--- src/rtl/mru_push_scheduler.sv ---
// mru_push_scheduler: button front end for the MRU stack.
// Sync, debounce, edge-to-request, round-robin push handshake.
module mru_push_scheduler #(
  parameter int DEBOUNCE_TICKS = 3,
  parameter int CNT_W          = 4
) (
  input  logic       clk,
  input  logic       rst,
  input  logic       tick,
  input  logic       b1,
  input  logic       b2,
  input  logic       b3,
  input  logic       b4,
  input  logic       push_ready,
  output logic       push_valid,
  output logic [2:0] push_id,
  output logic [3:0] pending,
  output logic       busy
);

  typedef enum logic [1:0] {
    IDLE  = 2'd0,
    OFFER = 2'd1,
    GAP   = 2'd2
  } state_e;

  logic [3:0]       raw;
  logic [3:0]       s1_q;
  logic [3:0]       s2_q;
  logic [3:0]       stable_q;
  logic [3:0]       stable_d;
  logic [3:0]       prev_q;
  logic [CNT_W-1:0] cnt_q [4];
  logic [CNT_W-1:0] cnt_d [4];

  logic [3:0] pending_q;
  logic [3:0] pending_d;
  logic [3:0] rise;
  logic [3:0] clr;

  state_e     state_q;
  state_e     state_d;
  logic [1:0] sel_q;
  logic [1:0] sel_d;
  logic [1:0] last_q;
  logic [1:0] last_d;
  logic       valid_q;
  logic       valid_d;
  logic [2:0] id_q;
  logic [2:0] id_d;

  logic       found;
  logic [1:0] pick;
  logic       hs;

  assign raw = {b4, b3, b2, b1};

  // Two-flop synchronizer, runs every clock
  always_ff @(posedge clk or negedge rst) begin
    if (!rst) begin
      s1_q <= '0;
      s2_q <= '0;
    end else begin
      s1_q <= raw;
      s2_q <= s1_q;
    end
  end

  // Debounce: stable level flips after enough differing ticks
  always_comb begin
    stable_d = stable_q;
    for (int i = 0; i < 4; i++) begin
      cnt_d[i] = cnt_q[i];
      if (tick) begin
        if (s2_q[i] == stable_q[i]) begin
          cnt_d[i] = '0;
        end else if (cnt_q[i] + CNT_W'(1)
                     == CNT_W'(DEBOUNCE_TICKS)) begin
          stable_d[i] = s2_q[i];
          cnt_d[i]    = '0;
        end else begin
          cnt_d[i] = cnt_q[i] + CNT_W'(1);
        end
      end
    end
  end

  // Debounce state and previous stable level for edge detect
  always_ff @(posedge clk or negedge rst) begin
    if (!rst) begin
      stable_q <= '0;
      prev_q   <= '0;
      for (int i = 0; i < 4; i++) cnt_q[i] <= '0;
    end else begin
      stable_q <= stable_d;
      prev_q   <= stable_q;
      for (int i = 0; i < 4; i++) cnt_q[i] <= cnt_d[i];
    end
  end

  assign rise      = stable_q & ~prev_q;
  assign pending_d = (pending_q & ~clr) | rise;
  assign hs        = valid_q & push_ready;

  // Round-robin pick: first pending bit after last, wrapping
  always_comb begin
    logic [1:0] idx;
    idx   = '0;
    found = 1'b0;
    pick  = '0;
    for (int k = 1; k <= 4; k++) begin
      idx = last_q + 2'(k);
      if (!found && pending_q[idx]) begin
        found = 1'b1;
        pick  = idx;
      end
    end
  end

  // FSM state and registered outputs
  always_ff @(posedge clk or negedge rst) begin
    if (!rst) begin
      state_q   <= IDLE;
      sel_q     <= '0;
      last_q    <= 2'd3;
      valid_q   <= 1'b0;
      id_q      <= '0;
      pending_q <= '0;
    end else begin
      state_q   <= state_d;
      sel_q     <= sel_d;
      last_q    <= last_d;
      valid_q   <= valid_d;
      id_q      <= id_d;
      pending_q <= pending_d;
    end
  end

  // Next state
  always_comb begin
    state_d = state_q;
    unique case (state_q)
      IDLE:    if (found) state_d = OFFER;
      OFFER:   if (hs) state_d = GAP;
      GAP:     state_d = IDLE;
      default: state_d = IDLE;
    endcase
  end

  // Next outputs, grant bookkeeping
  always_comb begin
    valid_d = 1'b0;
    id_d    = '0;
    sel_d   = sel_q;
    last_d  = last_q;
    clr     = '0;
    unique case (state_q)
      IDLE: begin
        if (found) begin
          sel_d   = pick;
          valid_d = 1'b1;
          id_d    = {1'b0, pick} + 3'd1;
        end
      end
      OFFER: begin
        if (hs) begin
          clr[sel_q] = 1'b1;
          last_d     = sel_q;
        end else begin
          valid_d = 1'b1;
          id_d    = id_q;
        end
      end
      default: ;
    endcase
  end

  assign push_valid = valid_q;
  assign push_id    = id_q;
  assign pending    = pending_q;
  assign busy       = (pending_q != 4'd0) || (state_q != IDLE);

endmodule

--- config.mk ---
export PLATFORM = asap7
export DESIGN_NAME = mru_push_scheduler
export DESIGN_NICKNAME = d
export VERILOG_FILES = /design/src/rtl/mru_push_scheduler.sv
export SDC_FILE = /design/constraint.sdc
export NUM_CORES = 1
export LEC_CHECK = 0
export BUFFER_PORTS_ARGS = -buffer_cell BUFx2_ASAP7_75t_R
export CAP_MARGIN = 30
export CORE_UTILIZATION = 50
export CORNER = BC
export DETAILED_ROUTE_END_ITERATION = 10
export MAX_ROUTING_LAYER = M5
export PLACE_DENSITY_LB_ADDON = 0.1
export SKIP_LAST_GASP = 1
export SYNTH_ARGS = -nofsm -noshare
export SYNTH_HDL_FRONTEND = slang
export SYNTH_SLANG_ARGS = --single-unit
--- constraint.sdc ---
# times in ps, capacitances in fF
create_clock -name clk -period 175 [get_ports clk]
set_clock_uncertainty 15 [all_clocks]
set_input_delay 17.5 -clock clk [delete_from_list [all_inputs] [get_ports clk]]
set_output_delay 17.5 -clock clk [all_outputs]
set_load 2 [all_outputs]
==> reports/qor_table.md, run 1 <==
| Result | This run |
| --- | --- |
| Yosys top cell area share | 56.6% |
| Net count reported at finish | 314 |
| Endpoint arrival time on the critical path | 196 ps |
| Synthesis-to-layout area growth | 30.3% |
| F_max | 5.48 GHz |
| Final Hold Violating Endpoints | 0 |
| Sum Neg Setup Slack | -23.7 ps |
| Number of placed I/O pins | 17 |
| Half-perimeter wire length of the detailed placement result | 347 µm |
| M3 wire length | 243 µm |
| Library cells used by synthesis | 29 |
| Gpl congestion | 0.565 |
| Post-detailed-route DRC marker count | 0 |
| Combinational family with the most area after synthesis | simple AND/OR/NAND/NOR gates |
| Wire length on M2 | 190 µm |
| Clock latency of the later-clocked register in the worst-skew pair | 41 ps |
| Result of the run | finished, violations left |
| Source of the worst register-to-register timing path | pending[1] |
| Cell Pwr Density | 41400 nW/µm² |
| Max FO, Critical Path | 4 |
| Routed WL per cell | 1.33 µm |
| Yosys warns | 1 |
| Remaining max-slew budget at the tightest pin | 74.2% |
| Post-synthesis compound-gate area fraction | 16.0% |
| # setup viols final | 5 |
| Effective utilization at floorplan | 52.4% |
| Minimum hold slack | 0.894 ps |
| Sequential element share of the synthesized area | 56.6% |
| Deepest clock path buffer count | 2 |
| Top cells by count, synth | DFFASRHQNx1 (46), INVx1 (31), NAND2x1 (14), AO21x1 (9), OR3x1 (9) |
| Reg2reg setup slack | -7 ps |
| Type of origin of the critical path | flop |
| Top cells by area, synth | DFFASRHQNx1 (57%), INVx1 (4.4%), NAND2x1 (4.0%) |
| First-pass detailed-route iteration total | 3 |
| Fraction of layout instances using a drive strength above 1 | 33.6% |
| Syn_area_per_cell | 0.159 µm² |
| Endpoint required time on the critical path | 189 ps |
| Layout filler cell count | 316 |
| Count of pins over their slew limit | 0 |
| Top-count cell post-synth | DFFASRHQNx1 |
| FF+latch count, synth | 46 |
| Path type of the worst setup path | reg -> reg |
| Overall power after layout | 1.66 mW |
| Worst hold path type | in -> async |
| Pin count of the biggest net entering global routing | 25 |
| Via count of the first global-routing pass | 1867 |
| Async S/R FF share, synth | 100% |
| Number of buffers created by CTS | 5 |
| Detailed-route wire length | 481 µm |
| Clk slew on worst S/H paths | 32 ps |
| Leakage power summed over all cells | 19.3 nW |
| CTS H-tree lvls | 2 |
| Number of buffer cells added on primary ports | 16 |
| Max capacitance violation total | 0 |
| Count of inserted antenna diode cells | 0 |
| Congestion Overflow GR | 0 |
| Clock root buffer master | BUFx2 |
| Peak VDD IR | 7.43 mV |
| Site Rows | 28 |
| Detailed Route Iter0 Violations | 34 |
| Post-route setup slack | -7.39 ps |
| Clock tree from TritonCTS | built |
| Number of clock sinks | 46 |
| Area of the die | 97.0 µm² |
| Flip-flop cell with the highest count after synthesis | DFFASRHQNx1 |
| Adder and majority cell fraction of the synthesized area | 0% |
| Total track usage | 8.27% |
| Final critical-path share of the clock period | 104% |
| Pre-CTS worst setup slack | 0.609 ps |
| Via-per-instance ratio | 5.75 |
| Largest area contributor in the netlist | DFFASRHQNx1 |
| Syn Std Cell Area | 30.8 µm² |
| Reg2Reg Depth | 6 |
| Chip width | 9.85 µm |
| Number of cells produced by synthesis | 194 |
| M4 routed wirelength | 39 µm |
| Violations in the final reports | setup timing |
| Residual antenna-violating net count after detailed routing | 0 |
| Routed vias | 2089 |
| CP endpoint kind | flop |
| RSZ-0062 raised after global routing | yes |
| Basic-gate share of the synthesized area counting and, or, nand and nor cells | 17.3% |
| Xor-xnor portion of the synthesized cell area | 3.64% |
| Measured slew at the worst slew-check pin | 82.6 ps |
| Die height | 9.85 µm |
| Placeable core area | 58.8 µm² |
| Global-route wire length before repair | 799 µm |
| Capture point of the worst reg-to-reg path | push_id[2] |
| Minimum period implied by the final worst setup slack | 182 ps |
## cell type report
class / instances / area [µm²] / area share [%]
Sequential cell: 46 / 17.4 / 43.4
Inverter: 35 / 1.63 / 4.07
Timing Repair Buffer: 64 / 5.22 / 13.0
Tap cell: 56 / 1.63 / 4.07
Multi-Input combinational cell: 108 / 11.4 / 28.4
Clock buffer: 7 / 0.714 / 1.78
Tie cell: 46 / 2.01 / 5.01
Clock inverter: 1 / 0.102 / 0.254
## cells in the final DEF, fill, tap and decap left out, types with 6 or more instances in the layout
master       netlist  final
AO21x1             9      9
BUFx2              3     43
AND3x1             7      7
DFFASRHQNx1       46     46
INVx1             31     31
TIEHIx1            1     46
AOI21x1            8      8
NAND2x1           14     14
OAI21x1            6      6
AND4x1             8      8
BUFx3              1     23
OR3x1              9      9
AND2x2             7      7
## state kept, by name (all words and copies together), names as in the netlist
register,cells
push_valid,1
cnt_q,16
s1_q,4
prev_q,4
s2_q,4
pending,4
state_q,2
stable_q,4
sel_q,2
push_id,3
last_q,2
## metrics by stage
stage          util (%)  area, µm²  cells
2_1_floorplan         -       32.8    239
3_3_place_gp       62.4       36.7    323
3_5_place_dp       62.4       36.7    323
4_1_cts            67.8       39.8    361
5_1_grt            68.3       40.2    363
6_report           68.3       40.2    363
## routing by layer
metal / up-vias / share of wire, % / GRT usage, %
M1: 828 / - / -
M2: 1171 / 40 / 13.8
M3: 82 / 51 / 13.0
M4: 8 / 8.1 / 2.16
M5: 0 / 1.7 / 1.99
M6: 0 / 0 / -
M7: - / 0 / -
## what timing repair did
item,4_1_cts,5_1_grt
resized for setup,2,7
setup buffers,6,1
pin swaps,2,3
endpoints found under the setup margin,6,7
hold buffers,24,1
endpoints found under the hold margin,39,1
## worst max path at each step
stage               cells past startpoint    endpoint  startpoint
finish                                  6  push_id[2]  pending[1]
global route                            6  push_id[2]  pending[1]
CTS                                     6  push_id[2]  pending[1]
detailed placement                      5  push_id[2]  pending[1]
global placement                        5  push_id[2]  pending[1]
floorplan                               5  push_id[2]  pending[1]
## critical path, cell delays in order (launching register included)
cell         delay, ps
DFFASRHQNx1         52
BUFx3               19
INVx4                6
AO22x2              16
AO32x1              24
OR2x2               20
AO32x1              19
## kinds of logic after synthesis
family / Yosys count
buffers and inverters: 39
other: 1
xor gates and xnor gates: 7
DFF: 46
AOI/OAI and AO/OA: 44
and+or+nand+nor: 57
## report_power, final
group,switching (mW),total [mW],internal [mW]
clock,0.131,0.226,0.0956
combinational,0.374,0.771,0.397
sequential,0.110,0.665,0.555
Power figures use the tool's default switching activity.
==> inputs of run 2 (changes only) <==
--- a/config.mk
+++ b/config.mk
@@ -7,6 +7,7 @@
 export LEC_CHECK = 0
 export BUFFER_PORTS_ARGS = -buffer_cell BUFx2_ASAP7_75t_R
 export CAP_MARGIN = 30
+export CORE_ASPECT_RATIO = 0.75
 export CORE_UTILIZATION = 50
 export CORNER = BC
 export DETAILED_ROUTE_END_ITERATION = 10
==> constraint.sdc (replaced) <==
# times in ps, capacitances in fF
create_clock -name clk -period 230 [get_ports clk]
set_clock_uncertainty 15 [all_clocks]
set_input_delay 23 -clock clk [delete_from_list [all_inputs] [get_ports clk]]
set_output_delay 23 -clock clk [all_outputs]
set_load 2 [all_outputs]
==> reports/qor_table.md, run 2 (same netlist as run 1, synthesis figures left out) <==
| Result | This run |
| --- | --- |
| Number of buffer cells added on primary ports | 16 |
| Worst path max stage delay | 62 ps |
| F_max | 5.04 GHz |
| Sum Neg Setup Slack | 0 ps |
| Routed WL per cell | 1.49 µm |
| Overall power after layout | 1.16 mW |
| # setup viols final | 0 |
| Remaining max-slew budget at the tightest pin | 76.6% |
| Detailed-route wire length | 494 µm |
| Worst hold path type | in -> reg |
| Via count of the first global-routing pass | 1745 |
| Synthesis-to-layout area growth | 21.8% |
| Flip-flop count of the largest register, all copies and words added | 16 |
| Buffering stage count on the worst path with inverters included | 1 |
| Measured slew at the worst slew-check pin | 74.9 ps |
| Placeable core area | 58.4 µm² |
| Chip width | 11.1 µm |
| Cell Pwr Density | 30900 nW/µm² |
| Reg2Reg Depth | 4 |
| Commonest cells after routing, fill and taps aside | DFFASRHQNx1 (46), TIEHIx1 (46), BUFx2 (43) |
| CTS H-tree lvls | 2 |
| Clock root buffer master | BUFx2 |
| Pin count of the biggest net entering global routing | 23 |
| Kind of cell with the highest combined delay on the critical path | flip-flops |
| Leakage power summed over all cells | 16.7 nW |
| Gpl congestion | 0.587 |
| Clock latency of the later-clocked register in the worst-skew pair | 42 ps |
| Path type of the worst setup path | reg -> out |
| Via-per-instance ratio | 6.14 |
| Minimum period implied by the final worst setup slack | 198 ps |
| Final Hold Violating Endpoints | 0 |
| Peak VDD IR | 6.46 mV |
| Global-route wire length before repair | 797 µm |
| WP depth | 3 |
| Number of buffers created by CTS | 5 |
| Final critical-path share of the clock period | 86.2% |
| Total track usage | 8.41% |
| Number of instances resized during post-cts repair | 0 |
| Residual antenna-violating net count after detailed routing | 0 |
| Result of the run | completed |
| Max capacitance violation total | 0 |
| Half-perimeter wire length of the detailed placement result | 358 µm |
| Type of origin of the critical path | flop |
| Detailed Route Iter0 Violations | 70 |
| Reg2reg setup slack | 46 ps |
| Area of the die | 97.4 µm² |
| Routed vias | 2040 |
| End of the critical path | busy |
| First-pass detailed-route iteration total | 4 |
| Max FO, Critical Path | 6 |
| # Post-CTS Setup Buffers | 0 |
| Endpoint required time on the critical path | 192 ps |
| Register containing the most flip-flops in the final layout | cnt_q |
| Number of clock sinks | 46 |
| Clk slew on worst S/H paths | 31 ps |
| Congestion Overflow GR | 0 |
| Number of placed I/O pins | 17 |
| Critical-path top delay cell | DFFASRHQNx1 |
| Capture point of the worst reg-to-reg path | sel_q[1] |
| Source of the worst register-to-register timing path | pending[0] |
| Timing startpoint of the critical path | pending[0] |
| Count of inserted antenna diode cells | 0 |
| Effective utilization at floorplan | 52.7% |
| Clock tree from TritonCTS | built |
| Die height | 8.80 µm |
| CP endpoint kind | primary output |
| Endpoint arrival time on the critical path | 160 ps |
| Post-detailed-route DRC marker count | 0 |
| Count of pins over their slew limit | 0 |
| RSZ-0062 raised after global routing | no |
| Fraction of layout instances using a drive strength above 1 | 27.8% |
| Deepest clock path buffer count | 2 |
| Site Rows | 24 |
| Chain of cells forming the critical path | AND4x1 -> NAND2x1 -> BUFx2 |
| Net count reported at finish | 291 |
| End-of-flow core utilization | 64.2% |
[run 2: worst min path at each step]
stage / from / end / cells past startpoint
2_1_floorplan: rst / last_q[0] / 0
6_report: push_ready / last_q[0] / 5
3_3_place_gp: b4 / s1_q[3] / 1
5_1_grt: push_ready / last_q[0] / 5
4_1_cts: push_ready / state_q[1] / 5
3_5_place_dp: b2 / s1_q[1] / 1
[run 2: layout make-up]
| class | count | area [µm²] |
|---|---|---|
| inverter | 35 | 1.63 |
| sequential | 46 | 17.4 |
| clock inverter | 3 | 0.248 |
| tap | 48 | 1.40 |
| multi-input combinational | 108 | 11.4 |
| tie | 46 | 2.01 |
| fill | 329 | 20.9 |
| timing repair buffer | 41 | 3.03 |
| clock buffer | 5 | 0.365 |
[run 2: timing repair]
item	4_1_cts	5_1_grt
endpoints found under the hold margin	34	0
hold buffers	22	0
setup endpoints to repair	0	0
[run 2: power breakdown]
group / internal [mW] / switching [mW]
combinational: 0.238 / 0.243
clock: 0.0390 / 0.104
sequential: 0.423 / 0.114
[run 2: per-stage QoR]
step                std cells  instance area [µm²]  worst slack, ps  hold WS, ps
floorplan                 239                 32.8             55.8        -17.8
global placement          302                 35.3             55.1         9.06
detailed placement        302                 35.3             52.9         9.13
CTS                       332                 37.5             31.5         2.44
global route              332                 37.5             27.1         1.81
finish                    332                 37.5             31.7         3.92
[run 2: worst min-delay path: stages]
cell and delay (ps):
BUFx2 10, BUFx2 12, INVx1 6, OR4x2 16, AOI21x1 7
[run 2: routing by layer]
layer,vias to the layer above,routed length (µm),global-route usage (%)
M4,18,42,1.95
M7,-,0,-
M1,782,-,-
M5,0,12,1.92
M3,105,234,11.7
M2,1135,204,16.2
M6,0,0,-
==> inputs of run 3 (changes only) <==
==> constraint.sdc (replaced) <==
# times in ps, capacitances in fF
create_clock -name clk -period 190 [get_ports clk]
set_clock_uncertainty 15 [all_clocks]
set_input_delay 19 -clock clk [delete_from_list [all_inputs] [get_ports clk]]
set_output_delay 19 -clock clk [all_outputs]
set_load 2 [all_outputs]
==> reports/qor_table.md, run 3 (same netlist as run 1, synthesis figures left out) <==
| Result | This run |
| --- | --- |
| Result of the run | completed |
| First-pass detailed-route iteration total | 4 |
| Max FO, Critical Path | 5 |
| Placeable core area | 58.4 µm² |
| Global-route wire length before repair | 836 µm |
| CP endpoint kind | primary output |
| Chip width | 11.1 µm |
| Max capacitance violation total | 0 |
| Clock root buffer master | BUFx2 |
| Minimum period implied by the final worst setup slack | 185 ps |
| Type of origin of the critical path | flop |
| Instance area after placement | 35.7 µm² |
| Fraction of layout instances using a drive strength above 1 | 30.7% |
| Endpoint arrival time on the critical path | 151 ps |
| F_max | 5.41 GHz |
| RSZ-0062 raised after global routing | no |
| Routed WL per cell | 1.41 µm |
| Synthesis-to-layout area growth | 25.2% |
| Clock latency of the later-clocked register in the worst-skew pair | 40 ps |
| Reg2Reg Depth | 6 |
| End of the critical path | busy |
| Final critical-path share of the clock period | 97.3% |
| Leakage power summed over all cells | 17.6 nW |
| Clk slew on worst S/H paths | 30 ps |
| Peak VDD IR | 7.84 mV |
| Gpl congestion | 0.587 |
| Flip-flop count of the largest register, all copies and words added | 16 |
| Layout filler cell count | 325 |
| Register containing the most flip-flops in the final layout | cnt_q |
| Timing startpoint of the critical path | pending[0] |
| Number of instances resized during post-cts repair | 0 |
| Path type of the worst setup path | reg -> out |
| Number of clock sinks | 46 |
| Capture point of the worst reg-to-reg path | push_id[2] |
| # setup viols final | 0 |
| End-of-flow core utilization | 66.0% |
| Number of buffer cells added on primary ports | 16 |
| Overall power after layout | 1.44 mW |
| Endpoint required time on the critical path | 156 ps |
| Net count reported at finish | 303 |
| Number of placed I/O pins | 17 |
| Final design instance area without fill | 38.6 µm² |
| Half-perimeter wire length of the detailed placement result | 362 µm |
| Deepest clock path buffer count | 2 |
| Site Rows | 24 |
| M3 wire length | 227 µm |
| Commonest non-fill, non-tap cell in the layout | BUFx2 |
| Detailed Route Iter0 Violations | 71 |
| Source of the worst register-to-register timing path | pending[1] |
| Measured slew at the worst slew-check pin | 64.8 ps |
| Routed vias | 2057 |
| Post-route setup slack | 5.21 ps |
| Clock tree from TritonCTS | built |
| Congestion Overflow GR | 0 |
| Commonest cells after routing, fill and taps aside | BUFx2 (47), DFFASRHQNx1 (46), TIEHIx1 (46) |
| Residual antenna-violating net count after detailed routing | 0 |
| CTS H-tree lvls | 2 |
| Detailed-route wire length | 485 µm |
| Area of the die | 97.4 µm² |
| Number of buffers created by CTS | 5 |
| Die height | 8.80 µm |
| Remaining max-slew budget at the tightest pin | 79.7% |
| Wire length on M2 | 207 µm |
| Worst hold path type | in -> async |
| Cell Pwr Density | 37300 nW/µm² |
| Reg2reg setup slack | 9 ps |
| Post-detailed-route DRC marker count | 0 |
| Count of inserted antenna diode cells | 0 |
| Sum Neg Setup Slack | 0 ps |
| Via-per-instance ratio | 5.98 |
| Via count of the first global-routing pass | 1863 |
| M4 routed wirelength | 42 µm |
| Pre-CTS worst setup slack | 12.1 ps |
| Count of pins over their slew limit | 0 |
| Effective utilization at floorplan | 52.7% |
| Pin count of the biggest net entering global routing | 28 |
| Total track usage | 8.67% |
| Final Hold Violating Endpoints | 0 |
## run 3: cell count changes in the layout (fill, tap and decap cells not counted), sizes merged
cell  before  now
BUF       46   60
INV       38   36
## run 3: final cells by class
cell class	count	area (µm²)	area share (%)
flip-flops and latches	46	17.4	45.2
well taps	48	1.40	3.63
repair buffers	53	4.11	10.7
multi-input cells	108	11.4	29.6
tie cells	46	2.01	5.22
clock buffers	7	0.510	1.32
clock inverters	1	0.0729	0.189
inverters	35	1.63	4.23
## run 3: worst min-delay path by stage
| stage | depth (start not counted) | to | from |
|---|---|---|---|
| final | 5 | s1_q[2] | rst |
| after global routing | 5 | s1_q[2] | rst |
| after CTS | 4 | cnt_q[12] | tick |
| after detailed placement | 1 | s1_q[1] | b2 |
| after global placement | 1 | s1_q[3] | b4 |
| after floorplan | 0 | last_q[0] | rst |
## run 3: power by group
part,switching (mW),internal (mW)
clock,0.112,0.0521
combinational,0.317,0.320
sequential,0.125,0.512
total,0.554,0.884
## run 3: what timing repair did
| item | CTS | global route |
|---|---|---|
| setup buffers | 3 | 3 |
| setup endpoints to repair | 1 | 1 |
| hold buffers | 24 | 0 |
| endpoints found under the hold margin | 27 | 0 |
| cloned | 0 | 0 |
## run 3: through the flow
stage,cells,hold WS (ps)
CTS,341,3.48
detailed placement,306,5.13
floorplan,239,-21.8
global placement,306,5.09
finish,344,2.70
global route,344,3.18
## run 3: routing by layer
metal,share of wire (%),track usage [%]
M2,43,16.9
M3,47,11.9
M4,8.7,2.37
M5,1.6,1.62
M6,0,-
M7,0,-
## run 3: critical path: stages (launching register included)
cell and delay, ps:
DFFASRHQNx1 56, AND4x1 31, NAND2x1 7, BUFx2 16
